`src/rtl/audio_sample_sequencer.sv`:
```
// rtl/audio_sample_sequencer.sv - paced ROM fetch and per-period sample presentation for audio playback
module audio_sample_sequencer #(
  parameter int CLK_HZ      = 100000000,
  parameter int SAMPLE_RATE = 8000,
  parameter int ADDR_W      = 17,
  parameter int DATA_W      = 8,
  parameter int ROM_LATENCY = 1
) (
  input  logic              clk,
  input  logic              reset,
  input  logic              play,
  input  logic              pause,
  input  logic              stop,
  input  logic              loop_en,
  input  logic [ADDR_W-1:0] start_addr,
  input  logic [ADDR_W-1:0] end_addr,
  output logic [ADDR_W-1:0] rom_addr,
  output logic              rom_en,
  input  logic [DATA_W-1:0] rom_data,
  output logic [DATA_W-1:0] sample,
  output logic              sample_valid,
  output logic              playing,
  output logic              paused,
  output logic              done,
  output logic [31:0]       sample_index
);

  localparam int DIV = CLK_HZ / SAMPLE_RATE;
  localparam int TICK_W = $clog2(DIV);
  localparam logic [TICK_W-1:0] TICK_LAST = TICK_W'(DIV - 1);
  localparam logic [DATA_W-1:0] MIDSCALE = {1'b1, {(DATA_W-1){1'b0}}};

  typedef enum logic [1:0] {S_IDLE, S_PLAY, S_PAUSE} state_t;

  state_t                 state_q;
  logic [TICK_W-1:0]      tick_q, tick_d;
  logic [ADDR_W-1:0]      cur_q, cur_d;
  logic [ADDR_W-1:0]      start_q, end_q, rom_addr_q;
  logic [ROM_LATENCY-1:0] fetch_q, fetch_d;
  logic [ROM_LATENCY-1:0] last_q, last_d;
  logic                   issue, issue_last, capture;
  logic [DATA_W-1:0]      sample_q;
  logic                   valid_q, done_q;
  logic [31:0]            index_q;

  // Sample-period pacing: the counter only runs in PLAY and its wrap cycle issues one fetch
  always_comb begin
    tick_d     = tick_q;
    cur_d      = cur_q;
    issue      = 1'b0;
    issue_last = 1'b0;
    if (state_q == S_PLAY && !stop) begin
      if (tick_q == TICK_LAST) begin
        tick_d = '0;
        issue  = 1'b1;
      end else begin
        tick_d = tick_q + 1'b1;
      end
    end
    if (issue) begin
      if (cur_q != end_q) begin
        cur_d = cur_q + 1'b1;
      end else if (loop_en) begin
        cur_d = start_q;
      end else begin
        issue_last = 1'b1;
      end
    end
  end

  // In-flight fetch tracker: one slot per cycle of ROM latency, tagged when it ends the pass
  always_comb begin
    fetch_d    = '0;
    last_d     = '0;
    fetch_d[0] = issue;
    last_d[0]  = issue_last;
    for (int i = 1; i < ROM_LATENCY; i++) begin
      fetch_d[i] = fetch_q[i-1];
      last_d[i]  = last_q[i-1];
    end
  end

  assign capture = fetch_q[ROM_LATENCY-1];

  // Control FSM plus every registered output; stop and reset flush the fetch tracker
  always_ff @(posedge clk) begin
    if (reset) begin
      state_q    <= S_IDLE;
      tick_q     <= '0;
      cur_q      <= '0;
      start_q    <= '0;
      end_q      <= '0;
      rom_addr_q <= '0;
      fetch_q    <= '0;
      last_q     <= '0;
      sample_q   <= MIDSCALE;
      valid_q    <= 1'b0;
      done_q     <= 1'b0;
      index_q    <= '0;
    end else begin
      tick_q  <= tick_d;
      cur_q   <= cur_d;
      fetch_q <= fetch_d;
      last_q  <= last_d;
      valid_q <= capture;
      done_q  <= capture & last_q[ROM_LATENCY-1];
      if (issue) begin
        rom_addr_q <= cur_q;
      end
      if (capture) begin
        sample_q <= rom_data;
        index_q  <= index_q + 32'd1;
      end
      case (state_q)
        S_IDLE: begin
          if (play && !stop && end_addr >= start_addr) begin
            state_q <= S_PLAY;
            start_q <= start_addr;
            end_q   <= end_addr;
            cur_q   <= start_addr;
            tick_q  <= '0;
            index_q <= '0;
          end
        end
        default: begin
          if (stop) begin
            state_q  <= S_IDLE;
            sample_q <= MIDSCALE;
            index_q  <= index_q;
            fetch_q  <= '0;
            last_q   <= '0;
            valid_q  <= 1'b0;
            done_q   <= 1'b0;
          end else if (done_q) begin
            state_q <= S_IDLE;
          end else if (play) begin
            state_q <= S_PLAY;
          end else if (pause) begin
            state_q <= S_PAUSE;
          end
        end
      endcase
    end
  end

  assign rom_addr     = rom_addr_q;
  assign rom_en       = fetch_q[0];
  assign sample       = sample_q;
  assign sample_valid = valid_q;
  assign done         = done_q;
  assign sample_index = index_q;
  assign playing      = (state_q == S_PLAY);
  assign paused       = (state_q == S_PAUSE);

endmodule

```
`config.mk`:
```
export PLATFORM = ihp-sg13g2
export DESIGN_NAME = audio_sample_sequencer
export DESIGN_NICKNAME = d
export VERILOG_FILES = /design/src/rtl/audio_sample_sequencer.sv
export SDC_FILE = /design/constraint.sdc
export NUM_CORES = 1
export LEC_CHECK = 0
export CORE_MARGIN = 22
export CORE_UTILIZATION = 63
export CTS_CLUSTER_DIAMETER = 40
export CTS_CLUSTER_SIZE = 4
export DETAILED_ROUTE_END_ITERATION = 10
export DONT_BUFFER_PORTS = 1
export PLACE_DENSITY = 0.84
export SLEW_MARGIN = 20
export SYNTH_ARGS = -nofsm -noshare
export SYNTH_HDL_FRONTEND = slang
export SYNTH_SLANG_ARGS = --single-unit
export TNS_END_PERCENT = 50
```
`constraint.sdc`:
```
create_clock -name clk -period 2.1 [get_ports clk]
set_input_delay 0 -clock clk [delete_from_list [all_inputs] [get_ports clk]]
set_output_delay 0 -clock clk [all_outputs]
set_load 0.005 [all_outputs]
```
==> impl_results.html, run 1 <==
<table>
<tr><th>Metric</th><th>Value</th></tr>
<tr><th colspan="2">Worst setup path</th></tr>
<tr><td>Setup crit end kind</td><td>register</td></tr>
<tr><td>CP max FO</td><td>8</td></tr>
<tr><td>Arrival time at the worst endpoint</td><td>2.26 ns</td></tr>
<tr><td>CP Data Required Time</td><td>2.34 ns</td></tr>
<tr><td>CP Launch Type</td><td>register</td></tr>
<tr><td>Crit Path Category</td><td>reg -&gt; reg</td></tr>
<tr><th colspan="2">Floorplanning</th></tr>
<tr><td>Initial cell density of the core</td><td>64.2%</td></tr>
<tr><td>Floorplan core area</td><td>19800 um2</td></tr>
<tr><td>Die outline width</td><td>186 um</td></tr>
<tr><td>I/O pin cnt</td><td>110</td></tr>
<tr><td>Standard-cell rows</td><td>37</td></tr>
<tr><td>Die span in y</td><td>186 um</td></tr>
<tr><td>Die area</td><td>34600 um2</td></tr>
<tr><td>Tap cell count</td><td>0</td></tr>
<tr><th colspan="2">Clock tree</th></tr>
<tr><td>Root buf cell</td><td>sg13g2_buf_8</td></tr>
<tr><td>CTS Buffer Depth</td><td>3</td></tr>
<tr><td>Number of CTS-inserted buffers</td><td>49</td></tr>
<tr><td>Clk Latency, worst-skew pair</td><td>0.36 ns</td></tr>
<tr><td>CTS tree</td><td>built</td></tr>
<tr><td>Clk slew on worst S/H paths</td><td>0.02 ns</td></tr>
<tr><td>H-tree Lvls</td><td>5</td></tr>
<tr><td>Clock sinks</td><td>128</td></tr>
<tr><th colspan="2">Synth</th></tr>
<tr><td>Post-synth top area cell</td><td>sg13g2_dfrbpq_1</td></tr>
<tr><td>Top-count cell post-synth</td><td>sg13g2_nand2_1</td></tr>
<tr><td>Yosys synthesis warning count</td><td>1</td></tr>
<tr><td>Mapped cell area</td><td>12700 um2</td></tr>
<tr><td>Most frequent cells after synthesis</td><td>sg13g2_nand2_1 (133), sg13g2_dfrbpq_1 (128), sg13g2_nor2_1 (76)</td></tr>
<tr><td>Area share of the leading cell type in the synthesized netlist</td><td>49.3%</td></tr>
<tr><td>Synth Area per Inst</td><td>15.6 um2</td></tr>
<tr><td>Synth Flop Type</td><td>sg13g2_dfrbpq_1</td></tr>
<tr><td>Post-Synthesis Cells</td><td>817</td></tr>
<tr><td>Fraction of the yosys area taken by sequential cells</td><td>49.3%</td></tr>
<tr><td>Dominant cells by area after synthesis</td><td>sg13g2_dfrbpq_1 (49%), sg13g2_nand2_1 (7.6%), sg13g2_a21oi_1 (5.3%), sg13g2_nor2_1 (4.3%), sg13g2_xor2_1 (4.2%)</td></tr>
<tr><td>Number of register bits inferred by synthesis</td><td>128</td></tr>
<tr><td>Synth cell types</td><td>32</td></tr>
<tr><th colspan="2">Timing</th></tr>
<tr><td>Final Critical Period</td><td>2.02 ns</td></tr>
<tr><td>Setup skew after layout</td><td>0.00657 ns</td></tr>
<tr><td>Top achievable clock speed</td><td>494 MHz</td></tr>
<tr><td>Transition at the pin with the smallest max-transition slack</td><td>0.506 ns</td></tr>
<tr><td>Fin. max-slew vios</td><td>0</td></tr>
<tr><td>Setup TNS after final layout</td><td>0 ns</td></tr>
<tr><td>Smallest setup slack after layout</td><td>0.0757 ns</td></tr>
<tr><td>Number of max-fanout violations in the final report</td><td>1</td></tr>
<tr><td>Worst-case hold slack</td><td>0.0709 ns</td></tr>
<tr><td>Number of endpoints with negative hold slack in the final report</td><td>0</td></tr>
<tr><td>Max-slew headroom at the worst pin</td><td>79.8%</td></tr>
<tr><td>Setup violations, final</td><td>0</td></tr>
<tr><td>Post-route fraction of the period consumed by the critical path</td><td>96.4%</td></tr>
<tr><th colspan="2">Drt</th></tr>
<tr><td>Vias per inst</td><td>6.48</td></tr>
<tr><td>Pre-Repair DR Iteration Count</td><td>4</td></tr>
<tr><td>Count of antenna-violating nets left after detailed routing</td><td>0</td></tr>
<tr><td>Per-cell routed wire length</td><td>30.0 um</td></tr>
<tr><td>Total wirelength of the detailed-routed design</td><td>31300 um</td></tr>
<tr><td>Number of violations reported at the end of detailed-routing iteration 0</td><td>608</td></tr>
<tr><td>Via count of the routed design</td><td>6761</td></tr>
<tr><td>DRC errors left</td><td>0</td></tr>
<tr><th colspan="2">Global routing</th></tr>
<tr><td>Maximum number of pins on one net before global-route repair</td><td>65</td></tr>
<tr><td>Aggregate global routing overflow</td><td>0</td></tr>
<tr><td>First-pass GRT wire length</td><td>46300 um</td></tr>
<tr><td>Total track usage</td><td>11.9%</td></tr>
<tr><td>Vias in the first global route</td><td>6476</td></tr>
<tr><td>Number of antenna violations at the first check in global routing</td><td>0</td></tr>
<tr><th colspan="2">Min path</th></tr>
<tr><td>Tightest Hold Check Type</td><td>in -&gt; reg</td></tr>
<tr><th colspan="2">Power and ir drop</th></tr>
<tr><td>Overall power of the completed layout</td><td>6.93 mW</td></tr>
<tr><td>Switching portion of total power</td><td>16.8%</td></tr>
<tr><td>Comb pwr share</td><td>5.4%</td></tr>
<tr><td>Int Pwr</td><td>5.77 mW</td></tr>
<tr><td>Power density over the cells</td><td>434 nW/um2</td></tr>
<tr><td>Sequential group share of total power</td><td>49.0%</td></tr>
<tr><td>Psw</td><td>1.16 mW</td></tr>
<tr><td>Peak supply drop</td><td>7500 uV</td></tr>
<tr><td>Share of total power in the clock network</td><td>45.5%</td></tr>
<tr><td>Cell leakage power</td><td>362 nW</td></tr>
<tr><th colspan="2">Finish</th></tr>
<tr><td>Antenna diodes</td><td>0</td></tr>
<tr><td>Final standard cell area without fillers</td><td>16000 um2</td></tr>
<tr><td>Area growth from synthesis to final layout</td><td>25.5%</td></tr>
<tr><td>Util after Layout</td><td>80.6%</td></tr>
<tr><td>Fraction of layout cells with a size suffix above 1</td><td>6.42%</td></tr>
<tr><td>Non-filler instance count after layout</td><td>1043</td></tr>
<tr><td>Area taken by multi-input logic gates</td><td>5730 um2</td></tr>
<tr><td>Register area</td><td>6270 um2</td></tr>
<tr><td>Fillers</td><td>726</td></tr>
<tr><td>Final layout net count</td><td>1093</td></tr>
<tr><th colspan="2">Placement</th></tr>
<tr><td>Post-placement setup slack</td><td>0.267 ns</td></tr>
<tr><td>Global placement routability congestion</td><td>0.568</td></tr>
<tr><td>Number of buffer cells added on primary ports</td><td>0</td></tr>
<tr><td>Detail Placement HPWL</td><td>20600 um</td></tr>
<tr><td>Number of cells after detailed placement</td><td>927</td></tr>
<tr><td>Cell area after placement</td><td>13500 um2</td></tr>
<tr><th colspan="2">Job</th></tr>
<tr><td>Count of max-cap constraint violations</td><td>0</td></tr>
<tr><th colspan="2">Outcome</th></tr>
<tr><td>Outcome</td><td>finished, violations left</td></tr>
<tr><td>Failing checks</td><td>fanout limit</td></tr>
</table>
## registers in the layout, summed over array words and instances (netlist names)
signal        count
state_q           2
tick_q           14
rom_en            1
cur_q            17
start_q          17
end_q            17
sample_valid      1
last_q            1
sample_index     32
sample            8
done              1
rom_addr         17
## final timing paths
path	endpoint	slack, ns	cells past startpoint	startpoint
max	end_q[0]	0.08	10	state_q[0]
min	end_q[2]	0.07	2	reset
max reg2reg	end_q[0]	0.08	10	state_q[0]
min reg2reg	done	0.26	1	last_q
## cells by family (layout without fill, tap and decap cells)
| logic type | Yosys count | after routing | share of synthesized area, % |
|---|---|---|---|
| compound gates | 123 | 123 | 9.71 |
| flops | 128 | 128 | 49.3 |
| simple gates | 400 | 400 | 27.3 |
| mux | 6 | 6 | 0.856 |
| buf+inv | 97 | 196 | 5.69 |
| other cells | 1 | 128 | 0.0570 |
| xor+xnor | 62 | 62 | 7.07 |
## metal layers
metal	wire length, um	part of all wire (%)	up-vias	GRT usage, %
Metal5	60	0.19	-	0
Metal4	2680	8.6	9	0.888
Metal3	13000	41	456	17.9
Metal2	15600	50	3128	30.5
Metal1	-	-	3168	-
## area by class of cell
class / count / area share, %
repair buffers: 120 / 8.69
clock buffers: 49 / 9.42
flip-flops and latches: 128 / 39.3
multi-input cells: 591 / 35.9
inverters: 27 / 0.920
tie cells: 128 / 5.82
## power by group through the flow
stage	clock (mW)	sequential, mW	combinational, mW
global route	3.28	3.40	0.407
CTS	3.16	3.40	0.346
finish	3.16	3.40	0.378
detailed placement	0	3.42	0.264
floorplan	0	3.40	0.230
global placement	0	3.42	0.258
## cells in the final DEF (no fill, tap or decap), types with 25 or more instances in the layout
cell type	n
sg13g2_buf_8	34
sg13g2_xnor2_1	25
sg13g2_nor2_1	76
sg13g2_xor2_1	37
sg13g2_nand3_1	29
sg13g2_inv_1	27
sg13g2_dlygate4sd3_1	52
sg13g2_nand2b_1	25
sg13g2_a21oi_1	74
sg13g2_nand2_1	133
sg13g2_dfrbpq_1	128
sg13g2_tiehi	128
sg13g2_buf_1	54
## worst max-delay path, cell delays in order (launching register included)
cell	delay (ns)
sg13g2_dfrbpq_1	0.24
sg13g2_nor4_2	0.20
sg13g2_buf_2	0.15
sg13g2_nand4_1	0.14
sg13g2_buf_1	0.10
sg13g2_a21o_1	0.10
sg13g2_o21ai_1	0.19
sg13g2_buf_2	0.18
sg13g2_nand2_1	0.07
sg13g2_a21oi_1	0.10
sg13g2_dlygate4sd3_1	0.40
## repair_timing
action	CTS	global route
hold buffers	52	0
endpoints found under the setup margin	0	3
resized for setup	0	3
setup buffers	0	4
endpoints found under the hold margin	88	0
No activity file was read; power rests on OpenSTA's default activity.
==> run 2, diff against run 1 <==
==> constraint.sdc (replaced) <==
create_clock -name clk -period 2.1 [get_ports clk]
set_input_delay 0.21 -clock clk [delete_from_list [all_inputs] [get_ports clk]]
set_output_delay 0.21 -clock clk [all_outputs]
set_load 0.005 [all_outputs]
==> run 2 against run 1 <==
  * Register-to-register slack improved by 0.11 ns
  * Maximum frequency increased by 5.9%
  * Flip-flop and latch count did not move
  * Non-clock buffer count fell by 7
  * Highest routed layer unchanged
  * Die area unchanged
  * Sequential share of layout area increased by 0.27 points
  * The flow finishes with violations (hold timing, fanout limit)
  * Combinational power shrank 5%
  * Sequential power hardly changed
  * Utilization decreased by 0.56 points
  * First-iteration DRC count shrank 0.16%
  * Count of clock-buffer cells in the layout unchanged
  * Routed wire length decreased by 3.3%
==> impl_results.html, run 2 (synthesis gave the netlist of run 1 again) <==
<table>
<tr><th>Metric</th><th>Value</th></tr>
<tr><th colspan="2">Clock tree</th></tr>
<tr><td>Post-CTS Resized</td><td>0 (unchanged)</td></tr>
<tr><td>CTS Buffer Depth</td><td>3 (unchanged)</td></tr>
<tr><td>CTS tree</td><td>built (unchanged)</td></tr>
<tr><td>Number of CTS-inserted buffers</td><td>49 (unchanged)</td></tr>
<tr><td>H-tree Lvls</td><td>5 (unchanged)</td></tr>
<tr><td>Clk Latency, worst-skew pair</td><td>0.36 ns (about the same)</td></tr>
<tr><td>Clock sinks</td><td>128 (unchanged)</td></tr>
<tr><td>Clk slew on worst S/H paths</td><td>0.02 ns (about the same)</td></tr>
<tr><td>Root buf cell</td><td>sg13g2_buf_8 (unchanged)</td></tr>
<tr><th colspan="2">Power and ir drop</th></tr>
<tr><td>Psw</td><td>1.15 mW (was 1.16 mW)</td></tr>
<tr><td>Sequential group share of total power</td><td>49.1% (was 49.0%)</td></tr>
<tr><td>Power density over the cells</td><td>436 nW/um2 (was 434 nW/um2)</td></tr>
<tr><td>Int Pwr</td><td>5.76 mW (was 5.77 mW)</td></tr>
<tr><td>Share of total power in the clock network</td><td>45.7% (was 45.5%)</td></tr>
<tr><td>Peak supply drop</td><td>6150 uV (was 7500 uV)</td></tr>
<tr><td>Switching portion of total power</td><td>16.7% (was 16.8%)</td></tr>
<tr><td>Cell leakage power</td><td>361 nW (was 362 nW)</td></tr>
<tr><td>Comb pwr share</td><td>5.2% (was 5.4%)</td></tr>
<tr><th colspan="2">Finish</th></tr>
<tr><td>Flip-flop count of the largest register after layout</td><td>32 (unchanged)</td></tr>
<tr><td>Leading cell type in the layout, fill and taps excluded</td><td>sg13g2_nand2_1 (unchanged)</td></tr>
<tr><td>Fillers</td><td>754 (was 726)</td></tr>
<tr><td>Area taken by multi-input logic gates</td><td>5720 um2 (was 5730 um2)</td></tr>
<tr><td>Antenna diodes</td><td>0 (unchanged)</td></tr>
<tr><td>Final layout net count</td><td>1086 (was 1093)</td></tr>
<tr><td>Area growth from synthesis to final layout</td><td>24.7% (was 25.5%)</td></tr>
<tr><td>Non-filler instance count after layout</td><td>1036 (was 1043)</td></tr>
<tr><td>Most frequent cells in the layout</td><td>sg13g2_nand2_1 (133), sg13g2_dfrbpq_1 (128), sg13g2_tiehi (128) (unchanged)</td></tr>
<tr><td>Register area</td><td>6270 um2 (unchanged)</td></tr>
<tr><td>Fraction of layout cells with a size suffix above 1</td><td>5.50% (was 6.42%)</td></tr>
<tr><th colspan="2">Floorplanning</th></tr>
<tr><td>Die area</td><td>34600 um2 (unchanged)</td></tr>
<tr><td>I/O pin cnt</td><td>110 (unchanged)</td></tr>
<tr><td>Initial cell density of the core</td><td>64.2% (unchanged)</td></tr>
<tr><td>Floorplan core area</td><td>19800 um2 (unchanged)</td></tr>
<tr><td>Tap cell count</td><td>0 (unchanged)</td></tr>
<tr><td>Die span in y</td><td>186 um (unchanged)</td></tr>
<tr><td>Die outline width</td><td>186 um (unchanged)</td></tr>
<tr><td>Standard-cell rows</td><td>37 (unchanged)</td></tr>
<tr><th colspan="2">Drt</th></tr>
<tr><td>Total wirelength of the detailed-routed design</td><td>30300 um (was 31300 um)</td></tr>
<tr><td>Per-cell routed wire length</td><td>29.2 um (was 30.0 um)</td></tr>
<tr><td>Vias per inst</td><td>6.37 (was 6.48)</td></tr>
<tr><td>Routed length on Metal3</td><td>12900 um (was 13000 um)</td></tr>
<tr><td>Number of violations reported at the end of detailed-routing iteration 0</td><td>607 (was 608)</td></tr>
<tr><td>Detailed-routing wirelength on Metal2</td><td>14800 um (was 15600 um)</td></tr>
<tr><td>Count of antenna-violating nets left after detailed routing</td><td>0 (unchanged)</td></tr>
<tr><td>Via count of the routed design</td><td>6597 (was 6761)</td></tr>
<tr><td>Routed wire length on Metal4</td><td>2260 um (was 2680 um)</td></tr>
<tr><td>Pre-Repair DR Iteration Count</td><td>6 (was 4)</td></tr>
<tr><td>DRC errors left</td><td>0 (unchanged)</td></tr>
<tr><th colspan="2">Timing</th></tr>
<tr><td>Setup skew after layout</td><td>0.00596 ns (was 0.00657 ns)</td></tr>
<tr><td>Number of max-fanout violations in the final report</td><td>1 (unchanged)</td></tr>
<tr><td>Unrepaired setup endpoints after global routing</td><td>no</td></tr>
<tr><td>Worst-case hold slack</td><td>-0.00131 ns (was 0.0709 ns)</td></tr>
<tr><td>Fin. max-slew vios</td><td>0 (unchanged)</td></tr>
<tr><td>Top achievable clock speed</td><td>523 MHz (was 494 MHz)</td></tr>
<tr><td>Final Critical Period</td><td>1.91 ns (was 2.02 ns)</td></tr>
<tr><td>Post-route fraction of the period consumed by the critical path</td><td>91.1% (was 96.4%)</td></tr>
<tr><td>Max-slew headroom at the worst pin</td><td>81.4% (was 79.8%)</td></tr>
<tr><td>Number of endpoints with negative hold slack in the final report</td><td>1 (was 0)</td></tr>
<tr><td>Setup TNS after final layout</td><td>0 ns (unchanged)</td></tr>
<tr><td>Setup violations, final</td><td>0 (unchanged)</td></tr>
<tr><td>Transition at the pin with the smallest max-transition slack</td><td>0.466 ns (was 0.506 ns)</td></tr>
<tr><th colspan="2">Global routing</th></tr>
<tr><td>Number of antenna violations at the first check in global routing</td><td>0 (unchanged)</td></tr>
<tr><td>Metal2 Usage GRT</td><td>30.4% (was 30.5%)</td></tr>
<tr><td>Metal3 global-route usage</td><td>17.6% (was 17.9%)</td></tr>
<tr><td>Maximum number of pins on one net before global-route repair</td><td>60 (was 65)</td></tr>
<tr><td>Total track usage</td><td>11.8% (was 11.9%)</td></tr>
<tr><td>First-pass GRT wire length</td><td>46000 um (was 46300 um)</td></tr>
<tr><td>Vias in the first global route</td><td>6440 (was 6476)</td></tr>
<tr><td>Layer with the highest usage after global routing</td><td>Metal2 (unchanged)</td></tr>
<tr><td>Metal4 routing resource usage after global routing</td><td>0.517% (was 0.888%)</td></tr>
<tr><td>Aggregate global routing overflow</td><td>0 (unchanged)</td></tr>
<tr><th colspan="2">Min path</th></tr>
<tr><td>Hold path startpoint</td><td>reset (unchanged)</td></tr>
<tr><td>Tightest Hold Check Type</td><td>in -&gt; reg (unchanged)</td></tr>
<tr><td>Hold path cells</td><td>2 (unchanged)</td></tr>
<tr><th colspan="2">Worst setup path</th></tr>
<tr><td>Setup slack of the worst register-to-register path</td><td>0.19 ns (was 0.08 ns)</td></tr>
<tr><td>CP Data Required Time</td><td>2.34 ns (about the same)</td></tr>
<tr><td>Reg2Reg Launch Point</td><td>state_q[1] (was state_q[0])</td></tr>
<tr><td>CP max FO</td><td>7 (was 8)</td></tr>
<tr><td>Arrival time at the worst endpoint</td><td>2.16 ns (was 2.26 ns)</td></tr>
<tr><td>Critical register-to-register path endpoint</td><td>state_q[0] (was end_q[0])</td></tr>
<tr><td>Critical path capture point</td><td>state_q[0] (was end_q[0])</td></tr>
<tr><td>Setup crit end kind</td><td>register (unchanged)</td></tr>
<tr><td>Crit Path Category</td><td>reg -&gt; reg (unchanged)</td></tr>
<tr><td>CP Launch Type</td><td>register (unchanged)</td></tr>
<tr><td>Worst setup path start</td><td>state_q[1] (was state_q[0])</td></tr>
<tr><td>Number of cells on the worst reg-to-reg path</td><td>8 (was 10)</td></tr>
<tr><th colspan="2">Outcome</th></tr>
<tr><td>Failing checks</td><td>hold timing, fanout limit (was fanout limit)</td></tr>
<tr><td>Outcome</td><td>finished, violations left (unchanged)</td></tr>
<tr><th colspan="2">Placement</th></tr>
<tr><td>Global placement routability congestion</td><td>0.555 (was 0.568)</td></tr>
<tr><td>Number of buffer cells added on primary ports</td><td>0 (unchanged)</td></tr>
<tr><td>Detail Placement HPWL</td><td>21200 um (was 20600 um)</td></tr>
<tr><td>Number of cells after detailed placement</td><td>925 (was 927)</td></tr>
<tr><th colspan="2">Job</th></tr>
<tr><td>Count of max-cap constraint violations</td><td>0 (unchanged)</td></tr>
</table>
-- run 2: how the worst min path moves through the flow --
| stage | to | slack (ns) |
|---|---|---|
| after floorplan | done | 0.24 |
| after global placement | done | 0.26 |
| after detailed placement | done | 0.25 |
| after CTS | tick_q[0] | 0.003 |
| after global routing | cur_q[0] | 0.0009 |
| final | cur_q[9] | -0.001 |
-- run 2: power groups by stage --
stage / Combinational [mW] / Sequential, mW / Clock, mW
6_report: 0.360 / 3.40 / 3.16
5_1_grt: 0.389 / 3.40 / 3.30
4_1_cts: 0.336 / 3.40 / 3.17
3_5_place_dp: 0.263 / 3.42 / 0
3_3_place_gp: 0.254 / 3.42 / 0
2_1_floorplan: 0.230 / 3.40 / 0
-- run 2: cell type report --
cell class | instances | share of cell area (%)
flip-flops and latches | 128 | 39.5
repair buffers | 113 | 8.12
multi-input cells | 591 | 36.1
inverters | 27 | 0.927
clock buffers | 49 | 9.48
tie cells | 128 | 5.86
-- run 2: timing repair --
action / 4_1_cts / 5_1_grt
setup endpoints to repair: 0 / 1
endpoints found under the hold margin: 73 / 1
hold buffers: 48 / 1
setup buffers: 0 / 3
-- run 2: critical path, cell delays in order, from the launching register on --
cell,delay [ns]
sg13g2_dfrbpq_1,0.23
sg13g2_nor4_1,0.24
sg13g2_buf_1,0.19
sg13g2_nand4_1,0.16
sg13g2_a21oi_1,0.11
sg13g2_a221oi_1,0.19
sg13g2_buf_1,0.20
sg13g2_a21oi_1,0.09
sg13g2_dlygate4sd3_1,0.37
-- run 2: stage by stage --
step	setup WS, ns	instance area (um2)	power [mW]	util [%]
5_1_grt	0.0130	15900	7.08	80.1
6_report	0.188	15900	6.91	80.1
4_1_cts	0.154	15700	6.90	79.5
3_5_place_dp	0.210	13500	3.68	68.0
3_3_place_gp	0.211	13500	3.67	68.0
2_1_floorplan	0.532	13600	3.63	-
-- run 2: layer usage --
layer	vias to the layer above	share of wire, %
Metal4	32	7.5
Metal3	428	42
Metal1	3163	-
Metal2	2974	49
Metal5	-	0.98
==> run 3, diff against run 2 <==
--- a/config.mk
+++ b/config.mk
@@ -5,7 +5,7 @@
 export SDC_FILE = /design/constraint.sdc
 export NUM_CORES = 1
 export LEC_CHECK = 0
-export CORE_MARGIN = 22
+export CORE_MARGIN = 20
 export CORE_UTILIZATION = 63
 export CTS_CLUSTER_DIAMETER = 40
 export CTS_CLUSTER_SIZE = 4
==> run 3 against run 2 <==
  * The flow finishes with violations (fanout limit)
  * Via count increased by 3.4%
  * Total power rose by 0.50%
  * Largest cell class unchanged
  * Final cell count hardly changed
  * Die area shrank 4.3%
  * Largest power group unchanged
  * Maximum frequency up 1.8%
  * Clock skew increased by 0.0021 ns
==> impl_results.html, run 3 (synthesis gave the netlist of run 1 again) <==
<table>
<tr><th>Metric</th><th>Value</th></tr>
<tr><th colspan="2">Worst setup path</th></tr>
<tr><td>Kind of cell with the highest combined delay on the critical path</td><td>simple AND/OR/NAND/NOR gates (was buffers and inverters)</td></tr>
<tr><td>Arrival time at the worst endpoint</td><td>2.13 ns (was 2.16 ns)</td></tr>
<tr><td>CP max FO</td><td>8 (was 7)</td></tr>
<tr><td>CP bufs+invs</td><td>2 (was 3)</td></tr>
<tr><td>Stage delay of the slowest cell on the critical path</td><td>0.30 ns (was 0.37 ns)</td></tr>
<tr><td>CP cell instances</td><td>nor2b_2 -&gt; and3_1 -&gt; nand3_1 -&gt; nor4_2 -&gt; buf_1 -&gt; buf_1 -&gt; nand2_1 -&gt; nand3_1 -&gt; a21o_1 (was nor4_1 -&gt; buf_1 -&gt; nand4_1 -&gt; a21oi_1 -&gt; a221oi_1 -&gt; buf_1 -&gt; a21oi_1 -&gt; dlygate4sd3_1)</td></tr>
<tr><td>CP Launch Type</td><td>register (unchanged)</td></tr>
<tr><td>Setup crit end kind</td><td>register (unchanged)</td></tr>
<tr><td>Setup slack of the worst register-to-register path</td><td>0.22 ns (was 0.19 ns)</td></tr>
<tr><td>CP Data Required Time</td><td>2.35 ns (was 2.34 ns)</td></tr>
<tr><td>Slowest stage cell, crit path</td><td>sg13g2_nor4_2 (was sg13g2_dlygate4sd3_1)</td></tr>
<tr><td>Crit Path Category</td><td>reg -&gt; reg (unchanged)</td></tr>
<tr><th colspan="2">Outcome</th></tr>
<tr><td>Outcome</td><td>finished, violations left (unchanged)</td></tr>
<tr><td>Failing checks</td><td>fanout limit (was hold timing, fanout limit)</td></tr>
<tr><th colspan="2">Finish</th></tr>
<tr><td>Flip-flop count of the largest register after layout</td><td>32 (unchanged)</td></tr>
<tr><td>Non-filler instance count after layout</td><td>1037 (was 1036)</td></tr>
<tr><td>Final layout net count</td><td>1087 (was 1086)</td></tr>
<tr><td>Area taken by multi-input logic gates</td><td>5730 um2 (was 5720 um2)</td></tr>
<tr><td>Register area</td><td>6270 um2 (unchanged)</td></tr>
<tr><td>Fillers</td><td>684 (was 754)</td></tr>
<tr><td>Area growth from synthesis to final layout</td><td>25.1% (was 24.7%)</td></tr>
<tr><td>Fraction of layout cells with a size suffix above 1</td><td>5.98% (was 5.50%)</td></tr>
<tr><td>Most frequent cells in the layout</td><td>sg13g2_nand2_1 (133), sg13g2_dfrbpq_1 (128), sg13g2_tiehi (128) (unchanged)</td></tr>
<tr><td>Util after Layout</td><td>82.6% (was 80.1%)</td></tr>
<tr><td>Antenna diodes</td><td>0 (unchanged)</td></tr>
<tr><td>Leading cell type in the layout, fill and taps excluded</td><td>sg13g2_nand2_1 (unchanged)</td></tr>
<tr><th colspan="2">Global routing</th></tr>
<tr><td>Number of antenna violations at the first check in global routing</td><td>0 (unchanged)</td></tr>
<tr><td>Vias in the first global route</td><td>6640 (was 6440)</td></tr>
<tr><td>Aggregate global routing overflow</td><td>0 (unchanged)</td></tr>
<tr><td>Maximum number of pins on one net before global-route repair</td><td>60 (unchanged)</td></tr>
<tr><td>Total track usage</td><td>12.7% (was 11.8%)</td></tr>
<tr><td>First-pass GRT wire length</td><td>48400 um (was 46000 um)</td></tr>
<tr><th colspan="2">Timing</th></tr>
<tr><td>Number of endpoints with negative hold slack in the final report</td><td>0 (was 1)</td></tr>
<tr><td>Fin. max-slew vios</td><td>0 (unchanged)</td></tr>
<tr><td>Number of max-fanout violations in the final report</td><td>1 (unchanged)</td></tr>
<tr><td>Transition at the pin with the smallest max-transition slack</td><td>0.471 ns (was 0.466 ns)</td></tr>
<tr><td>Unrepaired setup endpoints after global routing</td><td>no (unchanged)</td></tr>
<tr><td>Setup skew after layout</td><td>0.00804 ns (was 0.00596 ns)</td></tr>
<tr><td>Setup TNS after final layout</td><td>0 ns (unchanged)</td></tr>
<tr><td>Post-route fraction of the period consumed by the critical path</td><td>89.5% (was 91.1%)</td></tr>
<tr><td>Top achievable clock speed</td><td>532 MHz (was 523 MHz)</td></tr>
<tr><td>Smallest setup slack after layout</td><td>0.221 ns (was 0.188 ns)</td></tr>
<tr><td>Max-slew headroom at the worst pin</td><td>81.2% (was 81.4%)</td></tr>
<tr><td>Setup violations, final</td><td>0 (unchanged)</td></tr>
<tr><td>Final Critical Period</td><td>1.88 ns (was 1.91 ns)</td></tr>
<tr><th colspan="2">Power and ir drop</th></tr>
<tr><td>Psw</td><td>1.18 mW (was 1.15 mW)</td></tr>
<tr><td>Share of total power in the clock network</td><td>45.7% (about the same)</td></tr>
<tr><td>Overall power of the completed layout</td><td>6.95 mW (was 6.91 mW)</td></tr>
<tr><td>Switching portion of total power</td><td>16.9% (was 16.7%)</td></tr>
<tr><td>Power density over the cells</td><td>437 nW/um2 (was 436 nW/um2)</td></tr>
<tr><td>Int Pwr</td><td>5.77 mW (was 5.76 mW)</td></tr>
<tr><td>Sequential group share of total power</td><td>48.9% (was 49.1%)</td></tr>
<tr><td>Peak supply drop</td><td>12800 uV (was 6150 uV)</td></tr>
<tr><td>Comb pwr share</td><td>5.3% (was 5.2%)</td></tr>
<tr><td>Cell leakage power</td><td>331 nW (was 361 nW)</td></tr>
<tr><th colspan="2">Clock tree</th></tr>
<tr><td>CTS Buffer Depth</td><td>3 (unchanged)</td></tr>
<tr><td>Clk Latency, worst-skew pair</td><td>0.37 ns (was 0.36 ns)</td></tr>
<tr><td>Setup Fix Bufs, Post-CTS</td><td>0 (unchanged)</td></tr>
<tr><td>CTS tree</td><td>built (unchanged)</td></tr>
<tr><td>Number of CTS-inserted buffers</td><td>49 (unchanged)</td></tr>
<tr><td>H-tree Lvls</td><td>5 (unchanged)</td></tr>
<tr><td>Clk slew on worst S/H paths</td><td>0.03 ns (was 0.02 ns)</td></tr>
<tr><td>Root buf cell</td><td>sg13g2_buf_8 (unchanged)</td></tr>
<tr><td>Clock sinks</td><td>128 (unchanged)</td></tr>
<tr><th colspan="2">Drt</th></tr>
<tr><td>Count of antenna-violating nets left after detailed routing</td><td>0 (unchanged)</td></tr>
<tr><td>Via count of the routed design</td><td>6820 (was 6597)</td></tr>
<tr><td>Per-cell routed wire length</td><td>30.7 um (was 29.2 um)</td></tr>
<tr><td>DRC errors left</td><td>0 (unchanged)</td></tr>
<tr><td>Number of violations reported at the end of detailed-routing iteration 0</td><td>618 (was 607)</td></tr>
<tr><td>Pre-Repair DR Iteration Count</td><td>5 (was 6)</td></tr>
<tr><td>Total wirelength of the detailed-routed design</td><td>31900 um (was 30300 um)</td></tr>
<tr><td>Vias per inst</td><td>6.58 (was 6.37)</td></tr>
<tr><th colspan="2">Placement</th></tr>
<tr><td>Global placement routability congestion</td><td>0.590 (was 0.555)</td></tr>
<tr><td>Post-placement setup slack</td><td>0.225 ns (was 0.210 ns)</td></tr>
<tr><td>Number of buffer cells added on primary ports</td><td>0 (unchanged)</td></tr>
<tr><td>Number of cells after detailed placement</td><td>930 (was 925)</td></tr>
<tr><td>Detail Placement HPWL</td><td>21100 um (was 21200 um)</td></tr>
<tr><th colspan="2">Floorplanning</th></tr>
<tr><td>Standard-cell rows</td><td>36 (was 37)</td></tr>
<tr><td>Floorplan core area</td><td>19300 um2 (was 19800 um2)</td></tr>
<tr><td>Die area</td><td>33200 um2 (was 34600 um2)</td></tr>
<tr><td>Initial cell density of the core</td><td>66.0% (was 64.2%)</td></tr>
<tr><td>Tap cell count</td><td>0 (unchanged)</td></tr>
<tr><td>I/O pin cnt</td><td>110 (unchanged)</td></tr>
<tr><td>Die span in y</td><td>182 um (was 186 um)</td></tr>
<tr><td>Die outline width</td><td>182 um (was 186 um)</td></tr>
<tr><th colspan="2">Job</th></tr>
<tr><td>Count of max-cap constraint violations</td><td>0 (unchanged)</td></tr>
<tr><th colspan="2">Min path</th></tr>
<tr><td>Tightest Hold Check Type</td><td>in -&gt; reg (unchanged)</td></tr>
</table>
-- run 3: cell types whose count changed in the layout (fill, tap and decap cells not counted) --
cell           before  now
sg13g2_buf_2        4    5
sg13g2_buf_4        0    1
sg13g2_nor3_1      23   22
sg13g2_buf_1       59   56
sg13g2_nor3_2       0    1
sg13g2_buf_8       34   36
-- run 3: area by class of cell --
cell class                 count  area share (%)
inverter                      27           0.923
multi-input combinational    591            36.0
tie                          128            5.84
sequential                   128            39.4
clock buffer                  49            9.45
timing repair buffer         114            8.40
-- run 3: metrics by stage --
stage               hold slack [ns]  area [um2]
floorplan                     0.244       13600
global route                0.00126       15900
CTS                         0.00152       15800
global placement              0.251       13500
detailed placement            0.256       13500
finish                       0.0106       15900
-- run 3: metal layers --
layer,GRT usage (%),wire length (um)
Metal5,0,42
Metal4,1.20,2760
Metal3,18.5,13100
Metal2,33.0,16000
-- run 3: power by group through the flow --
stage / Sequential (mW) / Clock [mW] / Combinational (mW)
after floorplan: 3.40 / 0 / 0.230
after global placement: 3.42 / 0 / 0.258
after detailed placement: 3.42 / 0 / 0.268
after CTS: 3.40 / 3.17 / 0.344
after global routing: 3.40 / 3.29 / 0.400
final: 3.40 / 3.18 / 0.372
-- run 3: path summary, 6_finish.rpt --
| path | start | to | depth (start not counted) |
|---|---|---|---|
| min reg2reg | last_q | done | 1 |
| max reg2reg | state_q[0] | cur_q[13] | 9 |
| max | state_q[0] | cur_q[13] | 9 |
| min | reset | cur_q[9] | 2 |
-- run 3: what timing repair did --
item | in CTS | in global routing
resized for setup | 0 | 1
hold buffers | 49 | 0
endpoints found under the hold margin | 73 | 0
endpoints found under the setup margin | 0 | 1
